--- config.mk ---
export PLATFORM = ihp-sg13g2
export DESIGN_NAME = fetch_unit
export DESIGN_NICKNAME = d
export VERILOG_FILES = /design/src/rtl/fetch_unit.sv
export SDC_FILE = /design/constraint.sdc
export NUM_CORES = 1
export LEC_CHECK = 0
export ABC_AREA = 1
export BUFFER_PORTS_ARGS = -buffer_cell sg13g2_buf_2
export CAP_MARGIN = 10
export CORE_ASPECT_RATIO = 1.75
export CORE_MARGIN = 24
export CORE_UTILIZATION = 31
export CTS_CLUSTER_DIAMETER = 50
export DETAILED_ROUTE_END_ITERATION = 6
export PLACE_DENSITY_LB_ADDON = 0.2
export SETUP_SLACK_MARGIN = 0.2
export SKIP_LAST_GASP = 1
export SLEW_MARGIN = 20
export SYNTH_ARGS = -nofsm -noshare
export SYNTH_HDL_FRONTEND = slang
export SYNTH_SLANG_ARGS = --single-unit
--- constraint.sdc ---
create_clock -name clk_i -period 2.43 [get_ports clk_i]
set_input_delay 0.1215 -clock clk_i [delete_from_list [all_inputs] [get_ports clk_i]]
set_output_delay 0.1215 -clock clk_i [all_outputs]
set_load 0.02 [all_outputs]
--- src/rtl/fetch_unit.sv ---
// Instruction fetch stage feeding the instruction decoder.
//
// Owns the program counter and drives a synchronous instruction memory that
// has one cycle of read latency and holds its output while imem_en_o is low.
// The fetched word is registered onto d_inst_o. inst_valid_o marks it as a
// correct-path instruction. The decoder's jump decode (d_jump_i / d_a_i) is
// fed back here to redirect the PC. While the decoder is in program/bypass
// mode (d_prog_i) the stage parks in PROG and only accepts PC loads.
//
// Ports:
//   clk_i          system clock, rising edge
//   rst_ni         asynchronous active-low reset
//   en_i           run enable; low parks the stage in IDLE
//   stall_i        downstream hold; freezes pc, memory read and d_inst
//   d_prog_i       program/bypass mode shared with the decoder
//   d_jump_i       decoder jump decode for the current instruction
//   d_a_i          decoder address field, used as jump target
//   imem_addr_o    memory read address (equals pc_o)
//   imem_en_o      memory read enable
//   imem_rdata_i   memory read data, valid one cycle after imem_en_o
//   d_inst_o       registered instruction to the decoder
//   inst_valid_o   d_inst_o holds a correct-path instruction
//   pc_o           current program counter
//   state_o        debug state: IDLE=0, RUN=1, PROG=2
module fetch_unit #(
  parameter int unsigned PC_W     = 8,   // must not exceed the 16-bit d_a_i field
  parameter int unsigned INST_W   = 32,
  parameter int unsigned RESET_PC = 0
) (
  input  logic              clk_i,
  input  logic              rst_ni,
  input  logic              en_i,
  input  logic              stall_i,
  input  logic              d_prog_i,
  input  logic              d_jump_i,
  input  logic [15:0]       d_a_i,
  output logic [PC_W-1:0]   imem_addr_o,
  output logic              imem_en_o,
  input  logic [INST_W-1:0] imem_rdata_i,
  output logic [INST_W-1:0] d_inst_o,
  output logic              inst_valid_o,
  output logic [PC_W-1:0]   pc_o,
  output logic [1:0]        state_o
);

  typedef enum logic [1:0] {
    StIdle = 2'd0,
    StRun  = 2'd1,
    StProg = 2'd2
  } state_e;

  state_e              state_q, state_d;
  logic [PC_W-1:0]     pc_q, pc_d;
  logic [INST_W-1:0]   d_inst_q, d_inst_d;
  logic                inst_valid_q, inst_valid_d;
  // imem_rdata_i carries a correct-path read (not one issued before a redirect)
  logic                rd_valid_q, rd_valid_d;
  logic                jump_taken;
  logic [PC_W-1:0]     jump_target;

  assign jump_target = d_a_i[PC_W-1:0];
  assign jump_taken  = (state_q == StRun) & inst_valid_q & d_jump_i & ~stall_i;

  always_comb begin
    state_d      = state_q;
    pc_d         = pc_q;
    d_inst_d     = d_inst_q;
    inst_valid_d = inst_valid_q;
    rd_valid_d   = rd_valid_q;

    if (d_prog_i) begin
      // Program mode wins over everything but reset; the pipeline is flushed.
      state_d      = StProg;
      rd_valid_d   = 1'b0;
      inst_valid_d = 1'b0;
      if ((state_q == StProg) && d_jump_i) begin
        pc_d = jump_target;
      end
    end else begin
      case (state_q)
        StIdle: begin
          if (en_i) begin
            state_d = StRun;
          end
        end
        StRun: begin
          if (!en_i) begin
            state_d      = StIdle;
            rd_valid_d   = 1'b0;
            inst_valid_d = 1'b0;
          end else if (stall_i) begin
            // Hold everything; the memory holds its data because imem_en_o is low.
          end else if (jump_taken) begin
            // The read in flight is for the fall-through path, so both
            // pipeline slots are marked invalid: two bubbles follow.
            pc_d         = jump_target;
            d_inst_d     = imem_rdata_i;
            inst_valid_d = 1'b0;
            rd_valid_d   = 1'b0;
          end else begin
            pc_d         = pc_q + PC_W'(1);
            d_inst_d     = imem_rdata_i;
            inst_valid_d = rd_valid_q;
            rd_valid_d   = 1'b1;
          end
        end
        StProg: begin
          state_d = en_i ? StRun : StIdle;
        end
        default: begin
          state_d      = StIdle;
          rd_valid_d   = 1'b0;
          inst_valid_d = 1'b0;
        end
      endcase
    end
  end

  always_ff @(posedge clk_i or negedge rst_ni) begin
    if (!rst_ni) begin
      state_q      <= StIdle;
      pc_q         <= PC_W'(RESET_PC);
      d_inst_q     <= '0;
      inst_valid_q <= 1'b0;
      rd_valid_q   <= 1'b0;
    end else begin
      state_q      <= state_d;
      pc_q         <= pc_d;
      d_inst_q     <= d_inst_d;
      inst_valid_q <= inst_valid_d;
      rd_valid_q   <= rd_valid_d;
    end
  end

  assign imem_en_o    = (state_q == StRun) & ~stall_i & ~d_prog_i & en_i;
  assign imem_addr_o  = pc_q;
  assign pc_o         = pc_q;
  assign d_inst_o     = d_inst_q;
  assign inst_valid_o = inst_valid_q;
  assign state_o      = state_q;

endmodule

--- ihp-sg13g2_excerpts/config.mk ---
# Excerpt of ihp-sg13g2/config.mk
# A value set with ?= is a default, which the design's own settings replace.
export DONT_USE_CELLS += \
sg13g2_lgcp_1 \
sg13g2_sighold \
sg13g2_slgcp_1 \
sg13g2_dfrbp_2
export MIN_ROUTING_LAYER    ?= Metal2
export MAX_ROUTING_LAYER    ?= Metal5
--- ihp-sg13g2_excerpts/tech.lef ---
# Excerpt of ihp-sg13g2/lef/sg13g2_tech.lef
LAYER Metal1
  TYPE ROUTING ;
  DIRECTION HORIZONTAL ;
  PITCH 0.42 ;
  WIDTH 0.16 ;
END Metal1
LAYER Metal2
  TYPE ROUTING ;
  DIRECTION VERTICAL ;
  PITCH 0.48 ;
  WIDTH 0.20 ;
END Metal2
LAYER Metal3
  TYPE ROUTING ;
  DIRECTION HORIZONTAL ;
  PITCH 0.42 ;
  WIDTH 0.20 ;
END Metal3
LAYER Metal4
  TYPE ROUTING ;
  DIRECTION VERTICAL ;
  PITCH 0.48 ;
  WIDTH 0.20 ;
END Metal4
LAYER Metal5
  TYPE ROUTING ;
  DIRECTION HORIZONTAL ;
  PITCH 0.42 ;
  WIDTH 0.20 ;
END Metal5
# Excerpt of ihp-sg13g2/lef/sg13g2_stdcell.lef
SITE CoreSite
  CLASS CORE ;
  SIZE 0.48 BY 3.78 ;
END CoreSite
--- ihp-sg13g2_excerpts/setRC.tcl ---
# Excerpt of ihp-sg13g2/setRC.tcl
# Resistance in kohm and capacitance in pF, per um of wire. Final timing uses extracted values instead.
set_layer_rc -layer Metal2 -resistance 2.53519E-03 -capacitance 1.69121E-04
set_layer_rc -layer Metal3 -resistance 1.54329E-03 -capacitance 1.82832E-04
set_layer_rc -layer Metal4 -resistance 6.31424E-04 -capacitance 1.66454E-04
set_layer_rc -layer Metal5 -resistance 6.84051E-04 -capacitance 8.57431E-05
set_wire_rc -signal -resistance 2.07259E-03 -capacitance 1.73072E-04
set_wire_rc -clock -resistance 2.48603E-03 -capacitance 1.44812E-04
--- ihp-sg13g2_excerpts/cells.lib ---
/* Parts of the Liberty data used for synthesis and timing (excerpt, values as in the source).
   Cells: for some kinds of gate, the type with the most total area after synthesis. It also covers
   part of the worst setup path after synthesis. Delay tables are given for some arcs of that path,
   cut to the rows and columns near its slews and loads. The other tables are samples, cut to their
   first index points. Other cells, attributes and tables are omitted. */
/* ihp-sg13g2/lib/sg13g2_stdcell_typ_1p20V_25C.lib */
library (sg13g2_stdcell_typ_1p20V_25C) {
  delay_model : table_lookup;
  capacitive_load_unit (1,pf);
  leakage_power_unit : "1pW";
  time_unit : "1ns";
  voltage_unit : "1V";
  nom_temperature : 25;
  nom_voltage : 1.2;
  operating_conditions (sg13g2_stdcell_typ_1p20V_25C) {
    process : 1;
    temperature : 25;
    voltage : 1.2;
  }
  lu_table_template (TIMING_DELAY_7x7ds1) {
    variable_1 : input_net_transition;
    variable_2 : total_output_net_capacitance;
  }
  power_lut_template (passive_POWER_7x1ds1) {
    variable_1 : input_transition_time;
  }
  cell (sg13g2_dfrbpq_1) {
    area : 48.9888;
    cell_leakage_power : 510.516;
    pin (Q) {
      direction : "output";
      function : "IQ";
      timing () {
        related_pin : "CLK";
        timing_sense : non_unate;
        timing_type : rising_edge;
        cell_rise (TIMING_DELAY_7x7ds1) {
          index_1 ("0.0186, 0.0966, 0.174");
          index_2 ("0.0234, 0.039, 0.0648");
          values ( \
            "0.221556, 0.264872, 0.336742", \
            "0.259702, 0.303134, 0.374646", \
            "0.28525, 0.328671, 0.400172" \
          );
        }
      }
    }
    pin (CLK) {
      direction : "input";
      capacitance : 0.00276968;
      rise_capacitance : 0.00296935;
      fall_capacitance : 0.00253673;
      internal_power () {
        rise_power (passive_POWER_7x1ds1) {
          index_1 ("0.0186, 0.0966");
          values ( \
            "0.0110468, 0.0106605" \
          );
        }
      }
    }
    pin (D) {
      direction : "input";
      capacitance : 0.00141962;
      rise_capacitance : 0.00140953;
      fall_capacitance : 0.00142972;
    }
    pin (RESET_B) {
      direction : "input";
      capacitance : 0.00508666;
      rise_capacitance : 0.00509659;
      fall_capacitance : 0.00507838;
    }
    ff (IQ,IQN) {
      clear : "RESET_B'";
      clocked_on : "CLK";
      next_state : "D";
    }
  }
  cell (sg13g2_mux2_1) {
    area : 18.144;
    cell_leakage_power : 246.339;
    pin (X) {
      direction : "output";
      function : "(!S*A0)+(S*A1)";
    }
    pin (A0) {
      direction : "input";
      capacitance : 0.00278055;
      rise_capacitance : 0.00282301;
      fall_capacitance : 0.00273808;
    }
    pin (A1) {
      direction : "input";
      capacitance : 0.00288461;
      rise_capacitance : 0.0029269;
      fall_capacitance : 0.00284232;
    }
    pin (S) {
      direction : "input";
      capacitance : 0.00505031;
      rise_capacitance : 0.00509659;
      fall_capacitance : 0.00500403;
    }
  }
  cell (sg13g2_nand2_1) {
    area : 7.2576;
    cell_leakage_power : 81.2456;
    pin (Y) {
      direction : "output";
      function : "!(A*B)";
      timing () {
        related_pin : "B";
        timing_sense : negative_unate;
        timing_type : combinational;
        cell_fall (TIMING_DELAY_7x7ds1) {
          index_1 ("0.0186, 0.0966, 0.174");
          index_2 ("0.001, 0.0234, 0.039");
          values ( \
            "0.0350609, 0.128175, 0.191859", \
            "0.0596944, 0.16506, 0.229528", \
            "0.0739712, 0.196359, 0.264002" \
          );
        }
      }
    }
    pin (A) {
      direction : "input";
      capacitance : 0.00288593;
      rise_capacitance : 0.00292764;
      fall_capacitance : 0.00284422;
    }
    pin (B) {
      direction : "input";
      capacitance : 0.00297812;
      rise_capacitance : 0.00309603;
      fall_capacitance : 0.0028602;
    }
  }
  cell (sg13g2_nor2_1) {
    area : 7.2576;
    pin (Y) {
      direction : "output";
      function : "!(A+B)";
      timing () {
        related_pin : "B";
        timing_sense : negative_unate;
        timing_type : combinational;
        cell_fall (TIMING_DELAY_7x7ds1) {
          index_1 ("0.0186, 0.0966, 0.174");
          index_2 ("0.001, 0.0234");
          values ( \
            "0.0219387, 0.0737406", \
            "0.0431965, 0.119781", \
            "0.0545436, 0.154157" \
          );
        }
      }
    }
    pin (A) {
      direction : "input";
      capacitance : 0.00304068;
      rise_capacitance : 0.00301218;
      fall_capacitance : 0.00306918;
    }
    pin (B) {
      direction : "input";
      capacitance : 0.00291906;
      rise_capacitance : 0.00299277;
      fall_capacitance : 0.00284534;
    }
  }
  cell (sg13g2_nor3_1) {
    area : 9.072;
    pin (Y) {
      direction : "output";
      function : "!(A+B+C)";
      timing () {
        related_pin : "C";
        timing_sense : negative_unate;
        timing_type : combinational;
        cell_rise (TIMING_DELAY_7x7ds1) {
          index_1 ("0.0186, 0.0966, 0.174");
          index_2 ("0.001, 0.0234");
          values ( \
            "0.05497, 0.255903", \
            "0.079928, 0.28532", \
            "0.0963977, 0.315647" \
          );
        }
      }
    }
    pin (A) {
      direction : "input";
      capacitance : 0.00301098;
      rise_capacitance : 0.00297013;
      fall_capacitance : 0.00305182;
    }
    pin (B) {
      direction : "input";
      capacitance : 0.00302226;
      rise_capacitance : 0.00301265;
      fall_capacitance : 0.00303188;
    }
    pin (C) {
      direction : "input";
      capacitance : 0.00289876;
      rise_capacitance : 0.00297618;
      fall_capacitance : 0.00282134;
    }
  }
}
### Word-level counts from Yosys, hierarchy flattened

Cells that the tools add are included.

| storage, ports and cells | value |
|---|---|
| register bits after elaboration | 44 |
| input bits | 54 |
| output and inout bits | 52 |
| word-level logic and storage cells | 52 |

| operators by class | value |
|---|---|
| $add $sub $neg | 1 |
| equality and inequality tests | 8 |
| multiplexer cells | 21 |
| bitwise gates (word level) | 8 |
| reduce and logical (&&, ||, !) cells | 9 |

Operator list:

| kind | count |
|---|---|
| 8-bit two-way mux | 6 |
| 1-bit two-way mux | 9 |
| 8-bit by 1-bit adder with 8-bit output (second input constant) | 1 |
| 4-bit AND reduction | 2 |
| 1-bit bitwise AND | 6 |
| 2-bit two-way mux | 3 |
| 2-bit by 1-bit inequality test with 1-bit output (second input constant) | 3 |
| 3-bit inequality test (second input constant) | 2 |
| 2-bit one-hot mux with 3 select lines | 1 |
| 4-bit inequality test (second input constant) | 1 |
| 1-bit one-hot mux with 2 select lines | 2 |
| 2-bit AND reduction | 2 |
| 2-bit nonzero test | 2 |
| 2-bit by 1-bit == test with 1-bit output (second input constant) | 1 |
| 2-bit == test (second input constant) | 1 |
| 2-bit logical NOT | 1 |
| 1-bit inverter | 2 |
| 2-bit OR reduction | 1 |
| 1-bit logical AND | 1 |

### Logic depth before layout (Yosys ltp)

| logic depth | value |
|---|---|
| depth after elaboration | 9 |
| gate-level depth with buffers | 9 |

### Worst setup path before layout

Ideal clock, no wire load.

| path | value |
|---|---|
| path type | reg-to-reg |
| from | register pc_q[0] (netlist: imem_addr_o[0]) |
| to | register pc_q[7] (netlist: imem_addr_o[7]) |
| setup time | 0.119 ns |
| arrival time | 0.830 ns |
| required time | 2.311 ns |
| slack | 1.482 ns |
| stages on the path, launching flop included | 8 |
| path buffers | 0 |
| period minus slack after synthesis | 0.948 ns |
| cell sequence | dfrbpq_1 nand2_1 nor3_1 nand3_1 nor2_1 nor2b_1 nor2b_1 nor2_1 |

| on the way | value |
|---|---|
| word-level cells in the longest chain between the ends | 6 |

Ends and longest elaborated chain:

| what | RTL line | source |
|---|---|---|
| start, declared | 53 | `logic [PC_W-1:0] pc_q, pc_d;` |
| start signal, assigned | 122 | `pc_q <= PC_W'(RESET_PC);` |
| start signal, assigned | 128 | `pc_q <= pc_d;` |
| 8-bit by 1-bit adder with 8-bit output | 101 | `pc_d = pc_q + PC_W'(1);` |
| 8-bit two-way mux | 93 | `end else if (jump_taken) begin` |
| 8-bit two-way mux | 91 | `end else if (stall_i) begin` |
| 8-bit two-way mux | 87 | `if (!en_i) begin` |
| 8-bit two-way mux | 80 | `case (state_q)` |
| 8-bit two-way mux | 71 | `if (d_prog_i) begin` |

Every way passes these cells. The select of a mux whose other input is x is not followed.
A chain may end at the register's enable or synchronous reset.

### Worst setup path in the final report

| path | value |
|---|---|
| from | input port d_prog_i |
| to | register d_inst_q[20] (netlist: d_inst_o[20]) |

| on the way | value |
|---|---|
| word-level cells in the longest chain between the ends | 2 |

Ends and longest elaborated chain:

| what | RTL line | source |
|---|---|---|
| start, declared | 34 | `input logic d_prog_i,` |
| 1-bit inverter (no source line) | n/a |  |
| 4-bit AND reduction (no source line) | n/a |  |
| end signal, assigned | 129 | `d_inst_q <= d_inst_d;` |
| end, declared | 54 | `logic [INST_W-1:0] d_inst_q, d_inst_d;` |

Every way passes these cells.

### The excerpt's cells in the synthesized netlist

Cells by type:

| library cell | count | area (µm²) |
|---|---|---|
| dfrbpq_1 | 44 | 2,155.5 |
| mux2_1 | 32 | 580.6 |
| nand2_1 | 20 | 145.2 |
| nor2_1 | 7 | 50.8 |
| nor3_1 | 2 | 18.1 |
| other types (16) | 61 | 560.6 |
| all cells | 166 | 3,510.8 |

### Slew, load and delay along the worst setup path after synthesis

Ideal clock, no wire load.

| launch | value |
|---|---|
| path type | reg-to-reg |
| launch clock arrival | 0.0000 ns |

Arcs:

| library cell | timing arc | transitions | slew at the input (ns) | fanout | load capacitance (pF) | arc delay (ns) |
|---|---|---|---|---|---|---|
| dfrbpq_1 | CLK to Q | rise to rise | 0.0000 | 5 | 0.0314 | 0.2347 |
| nand2_1 | B to Y | rise to fall | 0.1352 | 2 | 0.0088 | 0.1065 |
| nor3_1 | C to Y | fall to rise | 0.0802 | 3 | 0.0093 | 0.1505 |
| nand3_1 | A to Y | rise to fall | 0.1599 | 2 | 0.0089 | 0.1405 |
| nor2_1 | A to Y | fall to rise | 0.1174 | 1 | 0.0030 | 0.0817 |
| nor2b_1 | A to Y | rise to fall | 0.0544 | 1 | 0.0028 | 0.0368 |
| nor2b_1 | A to Y | fall to rise | 0.0238 | 1 | 0.0030 | 0.0487 |
| nor2_1 | B to Y | rise to fall | 0.0447 | 1 | 0.0014 | 0.0302 |

| end of the path | value |
|---|---|
| arrival time | 0.8297 ns |
| required time | 2.3114 ns |
| slack | 1.4817 ns |

==> run_summary.xml <==
<?xml version="1.0" encoding="UTF-8"?>
<metrics>
  <group name="place">
    <metric name="dp.final_hpwl" unit="mm">6.93</metric>
    <metric name="io_buffer_count" unit="">97</metric>
    <metric name="globalplace.congestion" unit="">0.538</metric>
    <metric name="dp.cells" unit="">262</metric>
  </group>
  <group name="route">
    <metric name="num_vias" unit="">1434</metric>
    <metric name="ant_nets" unit="">0</metric>
    <metric name="drt-pass1-iter-count" unit="">4</metric>
    <metric name="dr_wl_metal4" unit="um">23</metric>
    <metric name="drt-total-wl" unit="mm">8.17</metric>
    <metric name="routed-wl-metal3" unit="mm">3.47</metric>
    <metric name="route.detailed.drc" unit="">0</metric>
    <metric name="route.layer.metal2.wl" unit="mm">4.67</metric>
    <metric name="drt-initial-drc-count" unit="">70</metric>
    <metric name="via_per_inst" unit="">5.20</metric>
    <metric name="route.detailed.wl_per_inst" unit="um">29.6</metric>
  </group>
  <group name="power">
    <metric name="sw_frac_of_total" unit="">0.230</metric>
    <metric name="clockPowerShare" unit="">0.157</metric>
    <metric name="p_seq_frac" unit="">0.632</metric>
    <metric name="p_int" unit="W">0.00148</metric>
    <metric name="final_total_pwr" unit="W">0.00193</metric>
    <metric name="comb_power_share" unit="">0.211</metric>
    <metric name="leakagePower" unit="nW">423</metric>
    <metric name="pwr_density_cell" unit="mW/mm^2">425</metric>
    <metric name="ir_worst_vdd" unit="mV">6.26</metric>
    <metric name="power_switching" unit="W">0.000443</metric>
  </group>
  <group name="die">
    <metric name="num_rows" unit="">36</metric>
    <metric name="fp.dieArea" unit="mm^2">0.0242</metric>
    <metric name="placeable_core_region" unit="mm^2">0.0109</metric>
    <metric name="dieWidth" unit="um">128</metric>
    <metric name="taps" unit="">0</metric>
    <metric name="boundaryPins" unit="">106</metric>
    <metric name="floorplan.initialDensity" unit="">0.322</metric>
    <metric name="fp.dieH" unit="um">189</metric>
  </group>
  <group name="clock_tree">
    <metric name="cts_tree" unit="">done</metric>
    <metric name="insertion_delay" unit="ps">230</metric>
    <metric name="cts-htree-levels" unit="">3</metric>
    <metric name="post_cts_resize_count" unit="">0</metric>
    <metric name="clock_tree_buffer_depth" unit="">2</metric>
    <metric name="tritoncts_num_sinks" unit="">44</metric>
    <metric name="cts-root-buf" unit="">sg13g2_buf_4</metric>
    <metric name="clk_transition_reported_paths" unit="ps">50</metric>
    <metric name="numCtsBuffers" unit="">9</metric>
    <metric name="post-cts-setup-buffer-count" unit="">0</metric>
    <metric name="cts-hold-fix-buffers" unit="">1</metric>
  </group>
  <group name="global_route">
    <metric name="grt_util_metal3" unit="">0.0720</metric>
    <metric name="globalRoute.totalOverflow" unit="">0</metric>
    <metric name="global_route.usage.metal2" unit="">0.125</metric>
    <metric name="grt_usage" unit="">0.0479</metric>
    <metric name="top_usage_layer" unit="">Metal2</metric>
    <metric name="vias_in_the_first_global_route" unit="">1580</metric>
    <metric name="maximum_number_of_pins_on_one_net_before_global_route_repair" unit="">9</metric>
    <metric name="antenna_violations_before_repair" unit="">0</metric>
    <metric name="grt_first_pass_wirelength" unit="mm">12.0</metric>
    <metric name="grt_use_metal4" unit="">0</metric>
  </group>
  <group name="finish">
    <metric name="area_of_the_multi_input_gates" unit="mm^2">0.00116</metric>
    <metric name="sequential_cell_area" unit="mm^2">0.00216</metric>
    <metric name="final_net_count" unit="">328</metric>
    <metric name="fillCellCount" unit="">684</metric>
    <metric name="finish.cell_count_without_fillers" unit="">276</metric>
    <metric name="post_route_cells_drive_above_1_share" unit="">0.428</metric>
    <metric name="insertedDiodeCount" unit="">0</metric>
    <metric name="area.growth.synth_to_final" unit="%">29.0</metric>
  </group>
  <group name="sta">
    <metric name="timing.final.crit_period" unit="ps">1380</metric>
    <metric name="setup_repair_after_global_routing_missed_its_margin" unit="">false</metric>
    <metric name="layout_worst_path_cycle_share" unit="">0.569</metric>
    <metric name="timing.setup.tns" unit="ps">0</metric>
    <metric name="final-setup-viol-count" unit="">0</metric>
    <metric name="slew_violations" unit="">0</metric>
    <metric name="worst_slew_pin_slew" unit="ps">254</metric>
    <metric name="hold_viol" unit="">0</metric>
    <metric name="headroom_to_the_max_slew_limit" unit="">0.899</metric>
    <metric name="drv_fanout" unit="">0</metric>
    <metric name="max_freq" unit="MHz">723</metric>
    <metric name="setup_skew" unit="ps">6.46</metric>
  </group>
  <group name="synth">
    <metric name="yosysWarningCount" unit="">1</metric>
    <metric name="synth.largest_area_cell" unit="">sg13g2_dfrbpq_1</metric>
    <metric name="post_synth_main_area_contributors" unit="">sg13g2_dfrbpq_1 (61%), sg13g2_mux2_1 (17%), sg13g2_nand2_1 (4.1%)</metric>
    <metric name="post_synth_inst_count" unit="">166</metric>
    <metric name="postSynthRegisterBits" unit="">44</metric>
    <metric name="ys_types" unit="">21</metric>
    <metric name="synthesis.area" unit="mm^2">0.00351</metric>
    <metric name="yosys.area.top_type_share" unit="">0.614</metric>
    <metric name="post_synth.cell_area_avg" unit="um^2">21.1</metric>
    <metric name="synth_sequential_area_ratio" unit="">0.614</metric>
    <metric name="synth_fp_nets" unit="">220</metric>
  </group>
  <group name="setup_path">
    <metric name="standard_cell_with_the_maximum_stage_delay_on_the_critical_path" unit="">sg13g2_dlygate4sd3_1</metric>
    <metric name="startpoint_of_the_worst_slack_reg_to_reg_timing_path" unit="">state_o[0]</metric>
    <metric name="crit_required" unit="ps">2540</metric>
    <metric name="worst-setup-path-type" unit="">in -&gt; reg</metric>
    <metric name="rrSetupSlack" unit="ps">1170</metric>
    <metric name="r2r_end" unit="">d_inst_o[20]</metric>
    <metric name="path_cells" unit="">dlygate4sd3_1, buf_2, inv_4, nand2_2, inv_1, nand2_2, buf_1, buf_1, mux2_1</metric>
    <metric name="crit_path_start_kind" unit="">primary input</metric>
    <metric name="timing.critical_path.to_type" unit="">flop</metric>
    <metric name="rr_worst_depth" unit="">6</metric>
    <metric name="worst_ep_arrival_time" unit="ps">1490</metric>
    <metric name="crit_fanout" unit="">8</metric>
    <metric name="critical-path-max-stage-delay" unit="ps">360</metric>
  </group>
  <group name="run_status">
    <metric name="run_status" unit="">finished, final reports clean</metric>
  </group>
  <group name="min_path">
    <metric name="holdCritStartpoint" unit="">en_i</metric>
    <metric name="hold_depth" unit="">3</metric>
    <metric name="holdPathEnd" unit="">state_o[0]</metric>
    <metric name="worstHoldPathType" unit="">in -&gt; reg</metric>
  </group>
  <group name="job">
    <metric name="max_cap_violations" unit="">0</metric>
  </group>
</metrics>
[state kept, by name (all words and copies together), names as in the netlist]
signal        cells
state_o           2
inst_valid_o      1
rd_valid_q        1
imem_addr_o       8
d_inst_o         32
[critical path: cells and delay by family]
kind,cells,cell delay (ps)
simple gates,2,200
mux,1,170
buf+inv,6,990
[cell usage after synthesis, drive strengths merged]
| cell type | count |
|---|---|
| a22oi | 1 |
| a21oi | 13 |
| inv | 14 |
| nand2 | 24 |
| nor2 | 7 |
| xnor2 | 1 |
| nor3 | 3 |
| buf | 12 |
| o21ai | 3 |
| nand2b | 2 |
| nor2b | 3 |
| dfrbpq | 44 |
| mux2 | 32 |
| nand3 | 6 |
| nand4 | 1 |
[per-stage QoR]
step | worst slack [ps] | instance area [um^2] | utilization | hold WS (ps)
2_1_floorplan | 1480 | 3510 | - | 204
3_3_place_gp | 1160 | 4360 | 0.400 | 254
3_5_place_dp | 1130 | 4360 | 0.400 | 258
4_1_cts | 1040 | 4530 | 0.415 | 28.5
5_1_grt | 961 | 4530 | 0.415 | 25.5
6_report | 1050 | 4530 | 0.415 | 44.7
[cell families after synthesis]
kind of cell / after synthesis / synth area share
xor gates and xnor gates: 1 / 0.00413
buffers and inverters: 26 / 0.0563
AOI/OAI and AO/OA: 17 / 0.0506
muxes: 32 / 0.165
DFF: 44 / 0.614
and+or+nand+nor: 46 / 0.110
[worst max-delay path by stage]
stage | startpoint | endpoint | slack (ps) | cells after the start
2_1_floorplan | imem_addr_o[0] | imem_addr_o[7] | 1480 | 7
3_3_place_gp | d_prog_i | d_inst_o[22] | 1160 | 8
3_5_place_dp | d_prog_i | d_inst_o[16] | 1130 | 8
4_1_cts | d_prog_i | d_inst_o[19] | 1040 | 9
5_1_grt | d_prog_i | d_inst_o[18] | 960 | 9
6_report | d_prog_i | d_inst_o[20] | 1050 | 9
[power groups by stage]
stage,logic [W],clock network (W),registers [W]
finish,0.000406,0.000302,0.00122
global placement,0.000413,0,0.00123
CTS,0.000416,0.000315,0.00122
floorplan,0.000140,0,0.00130
global route,0.000439,0.000341,0.00123
detailed placement,0.000413,0,0.00123
[layout make-up]
| class | count | share of cell area |
|---|---|---|
| clock inverters | 4 | 0.00481 |
| clock buffers | 9 | 0.0288 |
| multi-input cells | 96 | 0.256 |
| repair buffers | 109 | 0.215 |
| inverters | 14 | 0.0196 |
| flip-flops and latches | 44 | 0.476 |
[layout by cell type, fill, tap and decap left out, drive strengths merged, types with 3 or more instances in the layout]
cell,count
mux2,32
a21oi,13
inv,18
nand3,6
nor2b,3
dfrbpq,44
buf,117
nor3,3
o21ai,3
nand2,24
nor2,7
[layer usage]
layer | part of all wire | vias to the layer above
Metal4 | 0.0028 | 0
Metal5 | 0 | -
Metal1 | - | 805
Metal2 | 0.57 | 625
Metal3 | 0.43 | 4
Note: power is estimated with default switching activity, not from simulation.
